==> config.mk <==
export PLATFORM = ihp-sg13g2
export DESIGN_NAME = uart_tx_arbiter
export DESIGN_NICKNAME = d
export VERILOG_FILES = /design/src/rtl/uart_tx_arbiter_pkg.sv /design/src/rtl/uart_tx_arbiter_rr_pick.sv /design/src/rtl/uart_tx_arbiter.sv
export SDC_FILE = /design/constraint.sdc
export NUM_CORES = 1
export LEC_CHECK = 0
export BUFFER_PORTS_ARGS = -buffer_cell sg13g2_buf_2
export CORE_UTILIZATION = 53
export CTS_CLUSTER_DIAMETER = 50
export DETAILED_ROUTE_END_ITERATION = 8
export PLACE_DENSITY = 0.87
export SYNTH_ARGS = -nofsm -noshare
export SYNTH_HDL_FRONTEND = slang
export SYNTH_SLANG_ARGS = --single-unit
==> constraint.sdc <==
create_clock -name iClock -period 2.85 [get_ports iClock]
set_input_delay 0.1425 -clock iClock [delete_from_list [all_inputs] [get_ports iClock]]
set_output_delay 0.1425 -clock iClock [all_outputs]
set_load 0.005 [all_outputs]
==> src/rtl/uart_tx_arbiter_pkg.sv <==
`default_nettype none
// ============================================================================
//  Module      : uart_tx_arbiter_pkg
//  Description : Shared definitions for the UART transmit arbiter: FSM state
//                encoding, byte width and the default done-timeout.
//  Revision    : 1.0 - initial release
// ============================================================================
package uart_tx_arbiter_pkg;

  typedef enum logic [1:0] {
    ST_IDLE      = 2'b00,
    ST_LOAD      = 2'b01,
    ST_WAIT_DONE = 2'b10,
    ST_GAP       = 2'b11
  } state_t;

  localparam int BYTE_W                 = 8;
  localparam int TIMEOUT_CNT_W          = 16;
  localparam int DEFAULT_TIMEOUT_CYCLES = 65535;

endpackage
`default_nettype wire

==> src/rtl/uart_tx_arbiter_rr_pick.sv <==
`default_nettype none
// ============================================================================
//  Module      : rr_pick
//  Description : Combinational round-robin picker. Returns the first active
//                request at or after the pointer, wrapping modulo N.
//  Ports       : req   - request vector
//                ptr   - highest-priority index (must be < N)
//                grant - one-hot winner, all zero when no request
//                valid - at least one request present
//  Revision    : 1.0 - initial release
// ============================================================================
module rr_pick #(
  parameter int N     = 4,
  parameter int PTR_W = $clog2(N)
) (
  input  logic [N-1:0]     req,
  input  logic [PTR_W-1:0] ptr,
  output logic [N-1:0]     grant,
  output logic             valid
);

  // Rotate so that bit 0 is the requester at ptr, pick the lowest set bit,
  // then rotate the one-hot result back. Doubling the vector makes the
  // rotation work for non-power-of-two N as long as ptr < N.
  logic [N-1:0] rot;
  logic [N-1:0] oh;

  assign rot = N'({req, req} >> ptr);

  always_comb begin
    oh = '0;
    for (int k = N - 1; k >= 0; k--) begin
      if (rot[k]) begin
        oh    = '0;
        oh[k] = 1'b1;
      end
    end
  end

  assign grant = N'(({oh, oh} << ptr) >> N);
  assign valid = |req;

endmodule
`default_nettype wire

==> src/rtl/uart_tx_arbiter.sv <==
`default_nettype none
// ============================================================================
//  Module      : uart_tx_arbiter
//  Description : Shares one byte transmitter among N_REQ requesters. A grant
//                is held for a whole packet (until the byte flagged last or
//                until the requester drops its request); priority rotates
//                round-robin between packets.
//  Ports       : iClock/iReset      - clock, async active-high reset
//                iReq/iData/iLast   - per-requester byte handshake inputs
//                oAck               - one-cycle byte-consumed pulse
//                oGrant             - one-hot current owner
//                oTxData/oTxSend    - byte and send pulse to transmitter
//                iTxDone            - transmitter finished byte
//                oBusy              - arbiter not idle
//                oError             - sticky done-timeout flag
//  Options     : UART_TX_ARB_TIMEOUT_EN - enables the done timeout; when not
//                defined the arbiter waits for iTxDone indefinitely and
//                oError is tied low.
//  Revision    : 1.0 - initial release
// ============================================================================
module uart_tx_arbiter
  import uart_tx_arbiter_pkg::*;
#(
  parameter int N_REQ          = 4,
  parameter int TIMEOUT_CYCLES = DEFAULT_TIMEOUT_CYCLES
) (
  input  logic                    iClock,
  input  logic                    iReset,
  input  logic [N_REQ-1:0]        iReq,
  input  logic [BYTE_W*N_REQ-1:0] iData,
  input  logic [N_REQ-1:0]        iLast,
  output logic [N_REQ-1:0]        oAck,
  output logic [N_REQ-1:0]        oGrant,
  output logic [BYTE_W-1:0]       oTxData,
  output logic                    oTxSend,
  input  logic                    iTxDone,
  output logic                    oBusy,
  output logic                    oError
);

  localparam int PTR_W = $clog2(N_REQ);

  if (N_REQ < 2 || N_REQ > 8 || TIMEOUT_CYCLES < 1 ||
      TIMEOUT_CYCLES > 65535) begin : g_bad_params
    $error("uart_tx_arbiter: N_REQ must be 2..8, TIMEOUT_CYCLES 1..65535");
  end

  state_t             state, state_n;
  logic [N_REQ-1:0]   grant_n, ack_n;
  logic [BYTE_W-1:0]  tx_data_n;
  logic               tx_send_n;
  logic               last_r, last_n;
  logic [PTR_W-1:0]   ptr, ptr_n;
  logic [PTR_W-1:0]   gidx, gidx_next;
  logic [N_REQ-1:0]   pick;
  logic               pick_valid;
  logic [BYTE_W-1:0]  sel_data;
  logic               sel_last;
  logic               sel_req;

`ifdef UART_TX_ARB_TIMEOUT_EN
  logic [TIMEOUT_CNT_W-1:0] cnt, cnt_n;
  logic                     err_n;
`endif

  rr_pick #(
    .N     (N_REQ),
    .PTR_W (PTR_W)
  ) u_rr_pick (
    .req   (iReq),
    .ptr   (ptr),
    .grant (pick),
    .valid (pick_valid)
  );

  // Index and inputs of the current owner.
  always_comb begin
    gidx     = '0;
    sel_data = '0;
    for (int i = 0; i < N_REQ; i++) begin
      if (oGrant[i]) begin
        gidx     = PTR_W'(i);
        sel_data = iData[i*BYTE_W +: BYTE_W];
      end
    end
  end

  assign sel_last  = |(iLast & oGrant);
  assign sel_req   = |(iReq & oGrant);
  assign gidx_next = (gidx == PTR_W'(N_REQ - 1)) ? '0 : gidx + PTR_W'(1);
  assign oBusy     = (state != ST_IDLE);

  always_comb begin
    state_n   = state;
    grant_n   = oGrant;
    ack_n     = '0;
    tx_data_n = oTxData;
    tx_send_n = 1'b0;
    last_n    = last_r;
    ptr_n     = ptr;
`ifdef UART_TX_ARB_TIMEOUT_EN
    cnt_n     = cnt;
    err_n     = oError;
`endif
    case (state)
      ST_IDLE: begin
        if (pick_valid) begin
          grant_n = pick;
          last_n  = |(iLast & pick);
          state_n = ST_LOAD;
        end
      end
      ST_LOAD: begin
        tx_data_n = sel_data;
        tx_send_n = 1'b1;
        state_n   = ST_WAIT_DONE;
`ifdef UART_TX_ARB_TIMEOUT_EN
        cnt_n     = '0;
`endif
      end
      ST_WAIT_DONE: begin
        if (iTxDone) begin
          ack_n = oGrant;
          if (last_r) begin
            grant_n = '0;
            ptr_n   = gidx_next;
            state_n = ST_IDLE;
          end else begin
            state_n = ST_GAP;
          end
        end
`ifdef UART_TX_ARB_TIMEOUT_EN
        // The count reaches TIMEOUT_CYCLES on this edge: give up on the byte.
        else if (cnt == TIMEOUT_CNT_W'(TIMEOUT_CYCLES - 1)) begin
          err_n   = 1'b1;
          grant_n = '0;
          ptr_n   = gidx_next;
          state_n = ST_IDLE;
        end else begin
          cnt_n = cnt + TIMEOUT_CNT_W'(1);
        end
`endif
      end
      ST_GAP: begin
        // The requester saw oAck during this cycle and has either presented
        // its next byte or withdrawn its request.
        if (sel_req) begin
          last_n  = sel_last;
          state_n = ST_LOAD;
        end else begin
          grant_n = '0;
          ptr_n   = gidx_next;
          state_n = ST_IDLE;
        end
      end
      default: state_n = ST_IDLE;
    endcase
  end

  always_ff @(posedge iClock or posedge iReset) begin
    if (iReset) begin
      state   <= ST_IDLE;
      oGrant  <= '0;
      oAck    <= '0;
      oTxData <= '0;
      oTxSend <= 1'b0;
      last_r  <= 1'b0;
      ptr     <= '0;
    end else begin
      state   <= state_n;
      oGrant  <= grant_n;
      oAck    <= ack_n;
      oTxData <= tx_data_n;
      oTxSend <= tx_send_n;
      last_r  <= last_n;
      ptr     <= ptr_n;
    end
  end

`ifdef UART_TX_ARB_TIMEOUT_EN
  always_ff @(posedge iClock or posedge iReset) begin
    if (iReset) begin
      cnt    <= '0;
      oError <= 1'b0;
    end else begin
      cnt    <= cnt_n;
      oError <= err_n;
    end
  end
`else
  assign oError = 1'b0;
`endif

endmodule
`default_nettype wire

==> ihp-sg13g2_excerpts/config.mk <==
# From ihp-sg13g2/config.mk (excerpt)
# The design's config.mk overrides what is set with ?=.
export DONT_USE_CELLS += \
sg13g2_lgcp_1 \
sg13g2_sighold \
sg13g2_slgcp_1 \
sg13g2_dfrbp_2
export IO_PLACER_V ?= Metal2
export IO_PLACER_H ?= Metal3
export CORE_MARGIN ?= 17.5
export PLACE_DENSITY ?= 0.65
export MIN_ROUTING_LAYER    ?= Metal2
export MAX_ROUTING_LAYER    ?= Metal5
==> ihp-sg13g2_excerpts/tech.lef <==
# From ihp-sg13g2/lef/sg13g2_tech.lef (excerpt)
LAYER Metal1
  TYPE ROUTING ;
  DIRECTION HORIZONTAL ;
  PITCH 0.42 ;
  WIDTH 0.16 ;
END Metal1
LAYER Metal2
  TYPE ROUTING ;
  DIRECTION VERTICAL ;
  PITCH 0.48 ;
  WIDTH 0.20 ;
END Metal2
LAYER Metal3
  TYPE ROUTING ;
  DIRECTION HORIZONTAL ;
  PITCH 0.42 ;
  WIDTH 0.20 ;
END Metal3
LAYER Metal4
  TYPE ROUTING ;
  DIRECTION VERTICAL ;
  PITCH 0.48 ;
  WIDTH 0.20 ;
END Metal4
LAYER Metal5
  TYPE ROUTING ;
  DIRECTION HORIZONTAL ;
  PITCH 0.42 ;
  WIDTH 0.20 ;
END Metal5
# From ihp-sg13g2/lef/sg13g2_stdcell.lef (excerpt)
SITE CoreSite
  CLASS CORE ;
  SIZE 0.48 BY 3.78 ;
END CoreSite
==> ihp-sg13g2_excerpts/setRC.tcl <==
# From ihp-sg13g2/setRC.tcl (excerpt)
# Resistance in kohm and capacitance in pF, per um of wire. Final timing uses extracted values instead.
set_layer_rc -layer Metal2 -resistance 2.53519E-03 -capacitance 1.69121E-04
set_layer_rc -layer Metal3 -resistance 1.54329E-03 -capacitance 1.82832E-04
set_layer_rc -layer Metal4 -resistance 6.31424E-04 -capacitance 1.66454E-04
set_layer_rc -layer Metal5 -resistance 6.84051E-04 -capacitance 8.57431E-05
set_wire_rc -signal -resistance 2.07259E-03 -capacitance 1.73072E-04
set_wire_rc -clock -resistance 2.48603E-03 -capacitance 1.44812E-04
==> ihp-sg13g2_excerpts/cells.lib <==
/* Excerpt of the cell library that the flow read, with its values unchanged. It holds, for a
   selection of cell families, the type with the most total area after synthesis (run 1). It also
   covers part of the worst setup path after layout (run 1). Delay tables are given for some arcs of
   that path, cut to the rows and columns near its slews and loads. Where several tables fit an
   arc's edges, the slowest sets its delay; tables that set no delay on this path are left out.
   Further tables are examples, with their first few index points only. Other cells, attributes and
   tables are omitted. */
/* ihp-sg13g2/lib/sg13g2_stdcell_typ_1p20V_25C.lib */
library (sg13g2_stdcell_typ_1p20V_25C) {
  delay_model : table_lookup;
  capacitive_load_unit (1,pf);
  leakage_power_unit : "1pW";
  time_unit : "1ns";
  voltage_unit : "1V";
  nom_temperature : 25;
  nom_voltage : 1.2;
  operating_conditions (sg13g2_stdcell_typ_1p20V_25C) {
    process : 1;
    temperature : 25;
    voltage : 1.2;
  }
  power_lut_template (POWER_7x7ds1) {
    variable_1 : input_transition_time;
    variable_2 : total_output_net_capacitance;
  }
  lu_table_template (TIMING_DELAY_7x7ds1) {
    variable_1 : input_net_transition;
    variable_2 : total_output_net_capacitance;
  }
  power_lut_template (passive_POWER_7x1ds1) {
    variable_1 : input_transition_time;
  }
  cell (sg13g2_a221oi_1) {
    area : 14.5152;
    cell_leakage_power : 157.856;
    pin (Y) {
      direction : "output";
      function : "!((A1*A2)+(B1*B2)+C1)";
      internal_power () {
        related_pin : "C1";
        rise_power (POWER_7x7ds1) {
          index_1 ("0.0186, 0.0966");
          index_2 ("0.001, 0.0234");
          values ( \
            "0.00379407, 0.00411218", \
            "0.0036482, 0.00386888" \
          );
        }
      }
    }
    pin (A1) {
      direction : "input";
      capacitance : 0.00296655;
    }
    pin (A2) {
      direction : "input";
      capacitance : 0.00300247;
    }
    pin (B1) {
      direction : "input";
      capacitance : 0.00292453;
    }
    pin (B2) {
      direction : "input";
      capacitance : 0.00302059;
    }
    pin (C1) {
      direction : "input";
      capacitance : 0.0028559;
    }
  }
  cell (sg13g2_a22oi_1) {
    area : 10.8486;
    pin (Y) {
      direction : "output";
      function : "!((A1*A2)+(B1*B2))";
      timing () {
        related_pin : "B2";
        timing_sense : negative_unate;
        timing_type : combinational;
        when : "(A1 * !A2)";
        cell_fall (TIMING_DELAY_7x7ds1) {
          index_1 ("0.0186, 0.0966, 0.174");
          index_2 ("0.001, 0.0234");
          values ( \
            "0.0346027, 0.128508", \
            "0.0598503, 0.170419", \
            "0.0741788, 0.206527" \
          );
        }
      }
    }
    pin (A1) {
      direction : "input";
      capacitance : 0.00310361;
    }
    pin (A2) {
      direction : "input";
      capacitance : 0.00309569;
    }
    pin (B1) {
      direction : "input";
      capacitance : 0.00303787;
    }
    pin (B2) {
      direction : "input";
      capacitance : 0.00301539;
    }
  }
  cell (sg13g2_and2_1) {
    area : 9.072;
    pin (X) {
      direction : "output";
      function : "(A*B)";
      timing () {
        related_pin : "A";
        timing_sense : positive_unate;
        timing_type : combinational;
        cell_rise (TIMING_DELAY_7x7ds1) {
          index_1 ("0.174, 0.3294");
          index_2 ("0.001, 0.0234, 0.039");
          values ( \
            "0.119611, 0.190195, 0.234048", \
            "0.149466, 0.222967, 0.266575" \
          );
        }
      }
    }
    pin (A) {
      direction : "input";
      capacitance : 0.00254256;
    }
    pin (B) {
      direction : "input";
      capacitance : 0.00253612;
    }
  }
  cell (sg13g2_dfrbpq_1) {
    area : 48.9888;
    cell_leakage_power : 510.516;
    pin (Q) {
      direction : "output";
      function : "IQ";
      timing () {
        related_pin : "CLK";
        timing_sense : non_unate;
        timing_type : rising_edge;
        cell_rise (TIMING_DELAY_7x7ds1) {
          index_1 ("0.0186, 0.0966");
          index_2 ("0.001, 0.0234, 0.039, 0.0648");
          values ( \
            "0.156312, 0.221556, 0.264872, 0.336742", \
            "0.193883, 0.259702, 0.303134, 0.374646" \
          );
        }
      }
    }
    pin (CLK) {
      direction : "input";
      capacitance : 0.00276968;
      internal_power () {
        rise_power (passive_POWER_7x1ds1) {
          index_1 ("0.0186, 0.0966");
          values ( \
            "0.0110468, 0.0106605" \
          );
        }
      }
    }
    pin (D) {
      direction : "input";
      capacitance : 0.00141962;
    }
    pin (RESET_B) {
      direction : "input";
      capacitance : 0.00508666;
    }
    ff (IQ,IQN) {
      clear : "RESET_B'";
      clocked_on : "CLK";
      next_state : "D";
    }
  }
  cell (sg13g2_nor2_1) {
    area : 7.2576;
    cell_leakage_power : 82.9235;
    pin (Y) {
      direction : "output";
      function : "!(A+B)";
    }
    pin (A) {
      direction : "input";
      capacitance : 0.00304068;
    }
    pin (B) {
      direction : "input";
      capacitance : 0.00291906;
    }
  }
  cell (sg13g2_o21ai_1) {
    area : 9.072;
    cell_leakage_power : 126.64;
    pin (Y) {
      direction : "output";
      function : "!((A1+A2)*B1)";
      timing () {
        related_pin : "A1";
        timing_sense : negative_unate;
        timing_type : combinational;
        cell_rise (TIMING_DELAY_7x7ds1) {
          index_1 ("0.0186, 0.0966, 0.174");
          index_2 ("0.001, 0.0234, 0.039");
          values ( \
            "0.0668415, 0.223627, 0.330984", \
            "0.0953483, 0.256032, 0.363672", \
            "0.113884, 0.283765, 0.391799" \
          );
        }
      }
    }
    pin (A1) {
      direction : "input";
      capacitance : 0.00337155;
    }
    pin (A2) {
      direction : "input";
      capacitance : 0.0033406;
    }
    pin (B1) {
      direction : "input";
      capacitance : 0.00320963;
    }
  }
}
[Yosys cells after proc, flatten, opt, wreduce, memory -nomap -nowiden]
Cells that the tools add are included.
Widths: inputs -> output; s select.
Word-level totals
  register bits after elaboration: 22
  input port bits: 43
  output and inout bits: 19
  logic and storage cells: 67
Cells by class
  add/subtract/negate cells: 1
  equal/unequal tests: 9
  shift-type cells: 2
  multiplexer cells: 32
  bitwise gates (word level): 3
  reduce and logical (&&, ||, !) cells: 13
Operator list (number)
  $mux 4: 10
  $mux 8: 4
  $mux 2: 9
  $reduce_or 4->1: 4
  $and 4x4->4: 3
  $pmux 4 s3: 1
  $ne 2x2->1 const B: 5
  $pmux 2 s4: 1
  $shl 8x2->8: 1
  $shr 8x2->4: 1
  $eq 2x2->1 const B: 3
  $reduce_bool 2->1: 3
  $mux 1: 5
  $reduce_and 5->1: 1
  $pmux 2 s2: 1
  $reduce_and 4->1: 1
  $reduce_and 3->1: 1
  $reduce_bool 3->1: 1
  $add 2x1->2 const B: 1
  $eq 2x1->1 const B: 1
  $logic_not 2->1: 1
  $pmux 1 s2: 1
  $reduce_and 2->1: 1

[Logic depth before layout (Yosys ltp)]
Gate-level depths: netlist (run 1).
  word-level depth: 10
  mapped depth: 6
  mapped depth without buffers: 5

[Cells and area by module]
From an unflattened synthesis (run 1), not the netlist that was laid out.
Unflattened totals
  cell total of the unflattened synthesis: 157
  area, all modules: 2361.8 um^2
By module, submodules not included
  uart_tx_arbiter: times used 1, cells each 134, area an instance 2171.3 um^2, seq. area each 1077.8 um^2
  rr_pick: times used 1, cells each 23, area an instance 190.5 um^2, seq. area each 0.0 um^2

[Worst setup path after synthesis (run 1)]
Ideal clock, no wire load.
  path kind: reg2reg
  start point: register oGrant[1]
  end point: register oGrant[3]
  setup time: 0.117 ns
  data arrival time: 0.861 ns
  required time: 2.733 ns
  setup slack: 1.872 ns
  stages on the path, launching flop included: 6
  path buffers: 0
  period minus slack after synthesis: 0.978 ns
  cell sequence: dfrbpq_1 a22oi_1 and3_1 o21ai_1 and2_1 a21o_1
Between the ends
  cells in the longest elaborated chain, start to end: 4
Ends and longest elaborated chain
  start: declaration: RTL line uart_tx_arbiter.sv:33  | output logic [N_REQ-1:0] oGrant,
  start signal: assignment: RTL line uart_tx_arbiter.sv:171  | oGrant <= grant_n;
  $and 4x4->4: RTL line uart_tx_arbiter.sv:89  | assign sel_req = |(iReq & oGrant);
  $reduce_or 4->1: RTL line uart_tx_arbiter.sv:89
  $ne 2x2->1 (no source line)
  $reduce_and 5->1 (no source line)
No other way between the ends.
A chain may end at the register's enable or synchronous reset.

[Worst setup path in the final report (run 1)]
  start point: register oGrant[0]
  end point: register oGrant[3]
Same word-level chain as after synthesis.

[Use of the excerpt's cells after synthesis (run 1)]
Cells by type
  dfrbpq_1: number 22, total area 1077.8 um^2
  a221oi_1: number 12, total area 174.2 um^2
  nor2_1: number 21, total area 152.4 um^2
  o21ai_1: number 8, total area 72.6 um^2
  a22oi_1: number 5, total area 54.2 um^2
  and2_1: number 4, total area 36.3 um^2
  other types (20): number 88, total area 792.9 um^2
  all cells: number 160, total area 2360.3 um^2

[Worst setup path after layout (run 1), arc by arc]
Loads are pin plus wire capacitance. Wire resistance can move a delay away from a plain table lookup.
Start of the path
  path kind: reg2reg
  launch clock arrival: 0.1996 ns
Arcs
  dfrbpq_1: timing arc CLK to Q, transitions rise to rise, wire delay to the input 0.0000 ns, slew at the input 0.0685 ns, fanout 6, load capacitance 0.0327 pF, cell delay 0.2715 ns
  a22oi_1: timing arc B2 to Y, transitions rise to fall, wire delay to the input 0.0004 ns, slew at the input 0.1380 ns, fanout 2, load capacitance 0.0091 pF, cell delay 0.1119 ns
  and3_1: timing arc B to X, transitions fall to fall, wire delay to the input 0.0001 ns, slew at the input 0.0941 ns, fanout 1, load capacitance 0.0054 pF, cell delay 0.1128 ns
  o21ai_1: timing arc A1 to Y, transitions fall to rise, wire delay to the input 0.0001 ns, slew at the input 0.0297 ns, fanout 5, load capacitance 0.0283 pF, cell delay 0.2619 ns
  and2_1: timing arc A to X, transitions rise to rise, wire delay to the input 0.0003 ns, slew at the input 0.3023 ns, fanout 2, load capacitance 0.0074 pF, cell delay 0.1650 ns
  a21o_1: timing arc A2 to X, transitions rise to rise, wire delay to the input 0.0000 ns, slew at the input 0.0506 ns, fanout 1, load capacitance 0.0025 pF, cell delay 0.1030 ns
At the end point
  data arrival time: 1.2267 ns
  required time: 2.9382 ns
  setup slack: 1.7115 ns

==> results.yml, run 1 <==
status:
  status: "finished clean"
placement:
  io_buffers: 60
  placed_area_um2: 2914
  pre_cts_slack_ps: 1744
  hpwl_um: 4698
  gp_congestion: 0.5447
global_routing:
  grt_pass1_wl_um: 8978
  antenna_found_initial: 0
  grt.overflow.total: 0
  track_usage_pct: 7.793
  grt_max_degree: 9
  grt_pass1_vias: 1391
cts:
  postCtsSetupBuffers: 0
  cts-hold-fix-buffers: 0
  clkTransAtPathRegs_ps: 70
  clock_latency_ps: 200
  root_buffer: "buf_2"
  cts-buffers-inserted: 5
  tritoncts: "built"
  cts.path.max_buffers: 2
  htree_num_levels: 2
  cts_resized: 0
  cts_sinks: 22
run:
  drv_cap: 0
setup_path:
  max_stage_delay_ps: 270
  worstPathMaxFanout: 6
  worstPathArrival_ps: 1230
  cp-end-kind: "flip-flop"
  critPathKind: "flip-flop to flip-flop"
  ff2ff_setup_slack_ps: 1710
  r2r-end: "oGrant[3]$_DFFE_PP0P_"
  r2r-start: "oGrant[0]$_DFFE_PP0P_"
  cpMaxStageDelayCell: "dfrbpq_1"
  rr_worst_depth: 5
  path_cells: "a22oi_1 -> and3_1 -> o21ai_1 -> and2_1 -> a21o_1"
  cp.required_ps: 2940
  start_kind: "flip-flop"
synth:
  yosys-top-cells-area: "dfrbpq_1 46%, a221oi_1 7.4%, a21oi_1 6.9%"
  syn_area_per_cell_um2: 14.75
  ys_types: 26
  postSynthCellCount: 160
  synth.most_common_cell: "dfrbpq_1"
  synth_seq_area_share_pct: 45.66
  netlist_area_um2: 2361
  ys_dominant_reg_cell: "dfrbpq_1"
  yosysTopAreaCell: "dfrbpq_1"
  ys_warn_count: 1
  synth-seq-cells: 22
  synth_nets: 203
  synth_common_cells: "22 x dfrbpq_1, 21 x nor2_1, 18 x a21oi_1"
  netlist.area_leader.share_pct: 45.66
pwr:
  total_leakage_power_uw: 0.09624
  power_density_nw_per_um2: 434.9
  peakVddDrop_mv: 3.183
detailed_routing:
  wl_metal4_um: 152
  route.final.wire_length_um: 5656
  dr.pass1.iters: 4
  wl_metal3_um: 2071
  drt_iter0_drc: 94
  drc: 0
  drt-vias-per-instance: 5.987
  wl_per_cell_um: 24.70
  top_layer: "Metal4"
  via_count: 1371
  drtAntennaViolNets: 0
  metal2Wirelength_um: 3431
timing:
  finalSetupTns_ps: 0
  finalWorstSetupSlack_ps: 1711
  max_freq_mhz: 878.3
  layout_min_cycle_time_ps: 1139
  fin_crit_sh_pct: 39.95
  tightest_slew_ps: 404.8
  rsz0062_at_grt: "no"
  setup_viol: 0
  fin_skew_ps: 8.042
  hold_slack_ps: 151.0
  drv_slew: 0
  slew_headroom_pct: 83.86
  finalHoldViolations: 0
  drv_fanout: 0
floorplanning:
  tapCellCount: 0
  die-area_um2: 10350
  start_util_pct: 55.46
  die_x_um: 101.7
  core_area_um2: 4257
  die_h_um: 101.7
  placementRows: 17
  io_pins: 62
min_path:
  holdCritStartpoint: "iTxDone"
  hold-path-cell-count: 3
  hp-class: "primary input to flip-flop"
  holdPathEnd: "oAck[2]$_DFF_PP0_"
cells_and_area:
  area_delta_synth_final_pct: 25.83
  fillers: 214
  antenna_cells: 0
  stdcell_area_um2: 2970
  final_layout_size_suffix_gt1_share_pct: 29.26
  finalNetCount: 272
-- worst max-delay path, delay by kind of cell, from the launching register on --
kind | cells | cell delay, ps
DFF | 1 | 270
and+or+nand+nor | 2 | 280
AOI/OAI and AO/OA | 3 | 470
-- logic make-up (layout without fill, tap and decap cells) --
family	after synthesis	in the layout	share of synthesized area, %
flip-flops	22	22	45.66
AND/OR/NAND/NOR	66	66	24.52
multiplexers	2	2	1.537
AO/OA/AOI/OAI	47	47	21.82
other	1	1	0.3075
buffers and inverters	22	91	6.150
-- report_power, final --
part	total [µW]	internal, µW	switching [µW]
sequential	652	593	59.1
combinational	537	245	293
clock	102	37.2	64.6
-- through the flow --
| stage | utilization [%] | power [µW] | cells |
|---|---|---|---|
| after floorplan | - | 1008 | 160 |
| after CTS | 69.78 | 1299 | 229 |
| after global placement | 68.46 | 1177 | 222 |
| final | 69.78 | 1292 | 229 |
| after global routing | 69.78 | 1388 | 229 |
| after detailed placement | 68.46 | 1198 | 222 |
-- layer usage --
| layer | up-vias | global-route usage, % |
|---|---|---|
| Metal5 | - | 0 |
| Metal4 | 0 | 0 |
| Metal3 | 32 | 10.22 |
| Metal2 | 617 | 22.73 |
| Metal1 | 722 | - |
-- final cells by class --
| cell class | instances | area, µm² | area share [%] |
|---|---|---|---|
| inverter | 11 | 59.88 | 2.016 |
| timing repair buffer | 73 | 638.7 | 21.50 |
| clock inverter | 2 | 10.89 | 0.3665 |
| tie | 1 | 7.258 | 0.2443 |
| sequential | 22 | 1078 | 36.29 |
| clock buffer | 5 | 45.36 | 1.527 |
| multi-input combinational | 115 | 1130 | 38.06 |
-- sequential cells by signal (all words and copies together) (netlist names) --
signal and cells:
state 2, oGrant 4, oTxSend 1, oAck 4
last_r 1, ptr 2, oTxData 8
-- worst max path at each step --
stage,start,endpoint,slack (ps),depth (start not counted)
after floorplan,oGrant[1]$_DFFE_PP0P_,oGrant[3]$_DFFE_PP0P_,1870,5
after global placement,oGrant[2]$_DFFE_PP0P_,oGrant[0]$_DFFE_PP0P_,1730,5
after detailed placement,oGrant[2]$_DFFE_PP0P_,oGrant[0]$_DFFE_PP0P_,1740,5
after CTS,oGrant[2]$_DFFE_PP0P_,oGrant[3]$_DFFE_PP0P_,1710,5
after global routing,oGrant[0]$_DFFE_PP0P_,oGrant[3]$_DFFE_PP0P_,1560,5
final,oGrant[0]$_DFFE_PP0P_,oGrant[3]$_DFFE_PP0P_,1710,5
-- layout by cell type, fill, tap and decap left out, drive strengths merged, types with 5 or more instances in the layout --
master,Yosys,layout
nor2b,5,5
a22oi,5,5
a221oi,12,12
nor3,13,13
inv,11,13
nand2,7,7
o21ai,8,8
nor2,21,21
dfrbpq,22,22
buf,11,78
a21oi,18,18
No activity file was read; power rests on OpenSTA's default activity.
==> run 2, diff against run 1 <==
--- a/config.mk
+++ b/config.mk
@@ -6,10 +6,10 @@
 export NUM_CORES = 1
 export LEC_CHECK = 0
 export BUFFER_PORTS_ARGS = -buffer_cell sg13g2_buf_2
-export CORE_UTILIZATION = 53
+export CORE_UTILIZATION = 44
 export CTS_CLUSTER_DIAMETER = 50
 export DETAILED_ROUTE_END_ITERATION = 8
-export PLACE_DENSITY = 0.87
+export PLACE_DENSITY = 0.77
 export SYNTH_ARGS = -nofsm -noshare
 export SYNTH_HDL_FRONTEND = slang
 export SYNTH_SLANG_ARGS = --single-unit
==> constraint.sdc (replaced) <==
create_clock -name iClock -period 0.95 [get_ports iClock]
set_input_delay 0.0475 -clock iClock [delete_from_list [all_inputs] [get_ports iClock]]
set_output_delay 0.0475 -clock iClock [all_outputs]
set_load 0.005 [all_outputs]
==> results.yml, run 2 (synthesized netlist as in run 1, its figures left out) <==
floorplanning:
  die_x_um: 108.2
  io_pins: 62
  tapCellCount: 0
  die_h_um: 108.2
  die-area_um2: 11720
  placementRows: 19
  core_area_um2: 5240
  start_util_pct: 45.05
cts:
  tritoncts: "built"
  root_buffer: "buf_4"
  cts.path.max_buffers: 2
  htree_num_levels: 2
  cts-buffers-inserted: 5
  cts_sinks: 22
  cts-hold-fix-buffers: 0
  clkTransAtPathRegs_ps: 40
  clock_latency_ps: 180
setup_path:
  r2r-start: "ptr[0]$_DFFE_PP0P_"
  cp.required_ps: 1020
  worstPathMaxFanout: 4
  cpMaxStageDelayCell: "a221oi_1"
  rr_worst_depth: 5
  path_cells: "nand2b_1 -> a221oi_1 -> nand3b_1 -> and4_1 -> o21ai_1"
  worstPathArrival_ps: 1030
  max_stage_delay_ps: 220
  cp_top_family: "simple AND/OR/NAND/NOR gates"
  cp-end-kind: "flip-flop"
  worstPathBufferInverterCount: 0
  start_kind: "flip-flop"
  critPathKind: "flip-flop to flip-flop"
  crit_cells: 5
  crit_start: "ptr[0]$_DFFE_PP0P_"
min_path:
  holdCritStartpoint: "iTxDone"
  hold-path-cell-count: 3
  hp-class: "primary input to flip-flop"
timing:
  drv_fanout: 0
  finalWorstSetupSlack_ps: -5.719
  max_freq_mhz: 1046
  layout_min_cycle_time_ps: 955.7
  tightest_slew_ps: 229.7
  fin_skew_ps: 4.513
  drv_slew: 0
  setup_viol: 1
  rsz0062_at_grt: "yes"
  finalHoldViolations: 0
  slew_headroom_pct: 90.84
  fin_crit_sh_pct: 100.6
cells_and_area:
  antenna_cells: 0
  final_layout_size_suffix_gt1_share_pct: 35.55
  finalNetCount: 298
  final_cell_mix: "71 x buf_2, 25 x buf_1, 20 x nor2_1"
  area_delta_synth_final_pct: 39.58
  largest_reg_flops: 8
  layout.cells.non_filler: 256
  top_regs: "oTxData x8, oAck x4, oGrant x4"
  regMostFlops: "oTxData"
  final_common_cell: "buf_2"
detailed_routing:
  route.final.wire_length_um: 5822
  drt_iter0_drc: 69
  dr.pass1.iters: 4
  drc: 0
  via_count: 1446
  drt-vias-per-instance: 5.648
  wl_per_cell_um: 22.74
  drtAntennaViolNets: 0
placement:
  hpwl_um: 4729
  pre_cts_slack_ps: -11.63
  gp_congestion: 0.5263
  io_buffers: 60
  dp.cells: 243
global_routing:
  grt_max_degree: 9
  grt.overflow.total: 0
  antenna_found_initial: 0
  track_usage_pct: 6.792
  grt_pass1_vias: 1520
  grt_pass1_wl_um: 9136
status:
  status: "finished, violations left"
  violations: "setup timing"
pwr:
  peakVddDrop_mv: 10.03
  total_leakage_power_uw: 0.1385
  power_density_nw_per_um2: 1324
run:
  drv_cap: 0
## run 2: cell count changes in the layout (fill, tap and decap cells not counted), moves of 2 or more
cell      before  now
nor3_1        13   11
nor3_2         0    2
buf_8          0    2
buf_2         65   71
buf_4          0    7
buf_1         13   25
dfrbpq_1      22   19
dfrbpq_2       0    3
## run 2: path summary, 6_finish.rpt
check | to | slack [ps]
max | last_r$_DFFE_PP0P_ | -6
min | oAck[2]$_DFF_PP0_ | 60
max reg2reg | last_r$_DFFE_PP0P_ | -6
min reg2reg | oTxData[4]$_DFFE_PP0P_ | 300
max in group asynchronous | oAck[0]$_DFF_PP0_ | 550
min in group asynchronous | oGrant[1]$_DFFE_PP0P_ | 190
## run 2: area by class of cell
class                      instances  area (µm²)
clock buffer                       6       79.83
clock inverter                     2       10.89
fill                             302        1945
inverter                          11       61.69
multi-input combinational        115        1158
sequential                        22        1083
tie                                1       7.258
timing repair buffer              99       894.5
## run 2: timing repair
item / CTS / global route
setup buffers: 2 / 4
pin swaps: 2 / 15
gates resized for setup: 1 / 15
endpoints found under the setup margin: 7 / 14
hold endpoints to repair: 0 / 0
## run 2: stage by stage
step                      hold WS [ps]  setup TNS, ps  utilization [%]  instance area (µm²)  total power (µW)
after floorplan                  160.2              0                -                 2362              3027
after global placement           251.0         -18.00            59.14                 3099              3775
after detailed placement         253.4         -33.63            59.14                 3099              3797
after CTS                        54.41              0            61.22                 3208              4234
after global routing             61.39         -153.2            62.88                 3295              4655
final                            63.25         -5.719            62.88                 3295              4363
## run 2: worst min-delay path: stages
cell    delay, ps
buf_2          70
inv_1          60
nor3_1         40
## run 2: metal layers
layer	wire length (µm)	GRT usage (%)	up-vias
Metal2	3540	18.62	641
Metal1	-	-	776
Metal3	2212	9.766	27
Metal4	62	0	2
Metal5	6	0	-
## run 2: report_power, final
| part | switching [µW] | total, µW | internal (µW) |
|---|---|---|---|
| Combinational | 1030 | 2020 | 993 |
| Sequential | 137 | 1940 | 1800 |
| Clock | 193 | 405 | 212 |
| Total | 1360 | 4360 | 3000 |
==> run 3, diff against run 2 <==
--- a/config.mk
+++ b/config.mk
@@ -5,11 +5,12 @@
 export SDC_FILE = /design/constraint.sdc
 export NUM_CORES = 1
 export LEC_CHECK = 0
+export ABC_AREA = 1
 export BUFFER_PORTS_ARGS = -buffer_cell sg13g2_buf_2
-export CORE_UTILIZATION = 44
+export CORE_UTILIZATION = 46
 export CTS_CLUSTER_DIAMETER = 50
 export DETAILED_ROUTE_END_ITERATION = 8
-export PLACE_DENSITY = 0.77
+export PLACE_DENSITY = 0.78
 export SYNTH_ARGS = -nofsm -noshare
 export SYNTH_HDL_FRONTEND = slang
 export SYNTH_SLANG_ARGS = --single-unit
==> results.yml, run 3 <==
status:
  status: "finished, violations left"
  violations: "setup timing"
synth:
  ys_warn_count: 1
  netlist_area_um2: 2702
  netlist.area_leader.share_pct: 39.89
  yosysTopAreaCell: "dfrbpq_1"
  synth-seq-cells: 22
  synth_nets: 242
  postSynthCellCount: 199
  syn_area_per_cell_um2: 13.58
  ys_dominant_reg_cell: "dfrbpq_1"
  ys_types: 25
  yosys-top-cells-area: "dfrbpq_1 40%, nand3_1 11%, nand2_1 8.9%"
  synth_seq_area_share_pct: 39.89
  synth_common_cells: "33 x nand2_1, 32 x nand3_1, 26 x o21ai_1"
  synth.most_common_cell: "nand2_1"
timing:
  finalWorstSetupSlack_ps: -270.8
  max_freq_mhz: 819.1
  rsz0062_at_grt: "yes"
  drv_slew: 0
  tightest_slew_ps: 205.3
  finalHoldViolations: 0
  fin_crit_sh_pct: 128.5
  fin_skew_ps: 7.287
  layout_min_cycle_time_ps: 1221
  setup_viol: 7
  drv_fanout: 0
  slew_headroom_pct: 91.81
cts:
  clkTransAtPathRegs_ps: 50
  cts.path.max_buffers: 2
  clock_latency_ps: 200
  root_buffer: "buf_4"
  tritoncts: "built"
  cts-hold-fix-buffers: 0
  cts-buffers-inserted: 5
  cts_sinks: 22
  htree_num_levels: 2
cells_and_area:
  final_common_cell: "buf_2"
  final_cell_mix: "65 x buf_2, 32 x nand3_1, 31 x buf_1"
  area_delta_synth_final_pct: 34.05
  final_layout_size_suffix_gt1_share_pct: 36.12
  largest_reg_flops: 8
  finalNetCount: 341
  regMostFlops: "oTxData"
  top_regs: "oTxData x8, oAck x4, oGrant x4"
  antenna_cells: 0
pwr:
  power_switching_uw: 1610
  pwr-share-comb_pct: 48.6
  seqPwrFrac_pct: 42.2
  power_density_nw_per_um2: 1264
  total_leakage_power_uw: 0.1336
  clkPwrFrac_pct: 9.2
  switching_share_pct: 35.19
  peakVddDrop_mv: 11.62
  power_uw: 4576
  internal_power_uw: 2965
min_path:
  hp-class: "primary input to flip-flop"
floorplanning:
  die-area_um2: 12460
  start_util_pct: 49.29
  io_pins: 62
  die_x_um: 111.6
  die_h_um: 111.6
  core_area_um2: 5481
  placementRows: 19
  tapCellCount: 0
setup_path:
  worstPathMaxFanout: 6
  cp_top_family: "simple AND/OR/NAND/NOR gates"
  max_stage_delay_ps: 280
  worstPathBufferInverterCount: 0
  cp-end-kind: "flip-flop"
  path_cells: "nand2_1 -> nand3_1 -> nand2_2 -> nand2_2 -> nor2_2 -> nand2_2 -> nand3_1 -> nand3_1 -> nand2_1 -> nor2b_1 -> nand2_1 -> nand2_1 -> nand2_1"
  worstPathArrival_ps: 1310
  cpMaxStageDelayCell: "dfrbpq_2"
  start_kind: "flip-flop"
  critPathKind: "flip-flop to flip-flop"
  cp.required_ps: 1040
  crit_top_cell: "nand2_1"
placement:
  pre_cts_slack_ps: -257.8
  hpwl_um: 5443
  gp_congestion: 0.4870
  io_buffers: 60
detailed_routing:
  route.final.wire_length_um: 6401
  dr.pass1.iters: 4
  drc: 0
  wl_per_cell_um: 21.41
  drt_iter0_drc: 86
  drt-vias-per-instance: 5.395
  via_count: 1613
  drtAntennaViolNets: 0
global_routing:
  grt_max_degree: 9
  antenna_found_initial: 0
  grt.overflow.total: 0
  track_usage_pct: 7.311
  grt_pass1_vias: 1737
  grt_pass1_wl_um: 10250
run:
  drv_cap: 0
## run 3: changes by cell type after synthesis, sizes merged, moves of 5 or more
cell,delta
nor3,-9
a221oi,-6
a21oi,-7
o21ai,+18
inv,+15
nand2,+36
nand3,+28
nor2,-10
a22oi,-5
## run 3: metal layers
layer	vias to the layer above	wire length, µm	track usage, %
Metal2	693	3351	18.00
Metal1	884	-	-
Metal4	4	152	0
Metal3	32	2890	11.96
Metal5	-	6	0
## run 3: power by group through the flow
stage               clock (µW)  sequential, µW  combinational [µW]
floorplan                    0            1880                1470
global placement             0            1930                2120
CTS                        432            1930                2190
finish                     420            1930                2230
global route               474            1960                2510
detailed placement           0            1940                2150
## run 3: path summary, 6_finish.rpt
| path | slack [ps] | start | end | cells past startpoint |
|---|---|---|---|---|
| setup / recovery | -270 | ptr[0]$_DFFE_PP0P_ | last_r$_DFFE_PP0P_ | 13 |
| hold / removal | 50 | iData[26] | oTxData[2]$_DFFE_PP0P_ | 3 |
| setup reg to reg | -270 | ptr[0]$_DFFE_PP0P_ | last_r$_DFFE_PP0P_ | 13 |
| hold reg to reg | 300 | oTxData[7]$_DFFE_PP0P_ | oTxData[7]$_DFFE_PP0P_ | 2 |
| max in group asynchronous | 510 | iReset | oTxData[4]$_DFFE_PP0P_ | 4 |
| min in group asynchronous | 220 | iReset | last_r$_DFFE_PP0P_ | 2 |
## run 3: tightest hold or removal path, delay by kind of cell
family	cells	cell delay [ps]
compound gates	2	90
buf+inv	1	50
## run 3: kinds of logic (layout without fill, tap and decap cells)
family	after synthesis	after routing	synth area share, %
other	1	1	0.2686
buffers and inverters	34	134	11.22
AOI/OAI and AO/OA	43	43	15.85
DFF	22	22	39.89
and+or+nand+nor	99	99	32.77
## run 3: what timing repair did
action                                  CTS  global route
endpoints found under the setup margin   14            15
gates resized for setup                   7             7
setup buffers                             0             0
pin swaps                                 3             8
## run 3: final cells by class
class	count	area (µm²)
clock buffer	6	79.83
clock inverter	2	10.89
fill	315	1860
inverter	26	190.5
multi-input combinational	142	1332
sequential	22	1085
tie	1	7.258
timing repair buffer	100	916.3
## run 3: per-stage QoR
stage | util [%] | instances | cell area, µm² | TNS (ps) | hold WS, ps
2_1_floorplan | - | 199 | 2736 | -210.3 | 175.3
3_3_place_gp | 63.49 | 291 | 3480 | -694.1 | 243.1
3_5_place_dp | 63.49 | 291 | 3480 | -903.0 | 248.3
4_1_cts | 65.54 | 299 | 3593 | -1034 | 47.15
5_1_grt | 66.07 | 299 | 3622 | -1985 | 41.19
6_report | 66.07 | 299 | 3622 | -1079 | 50.81
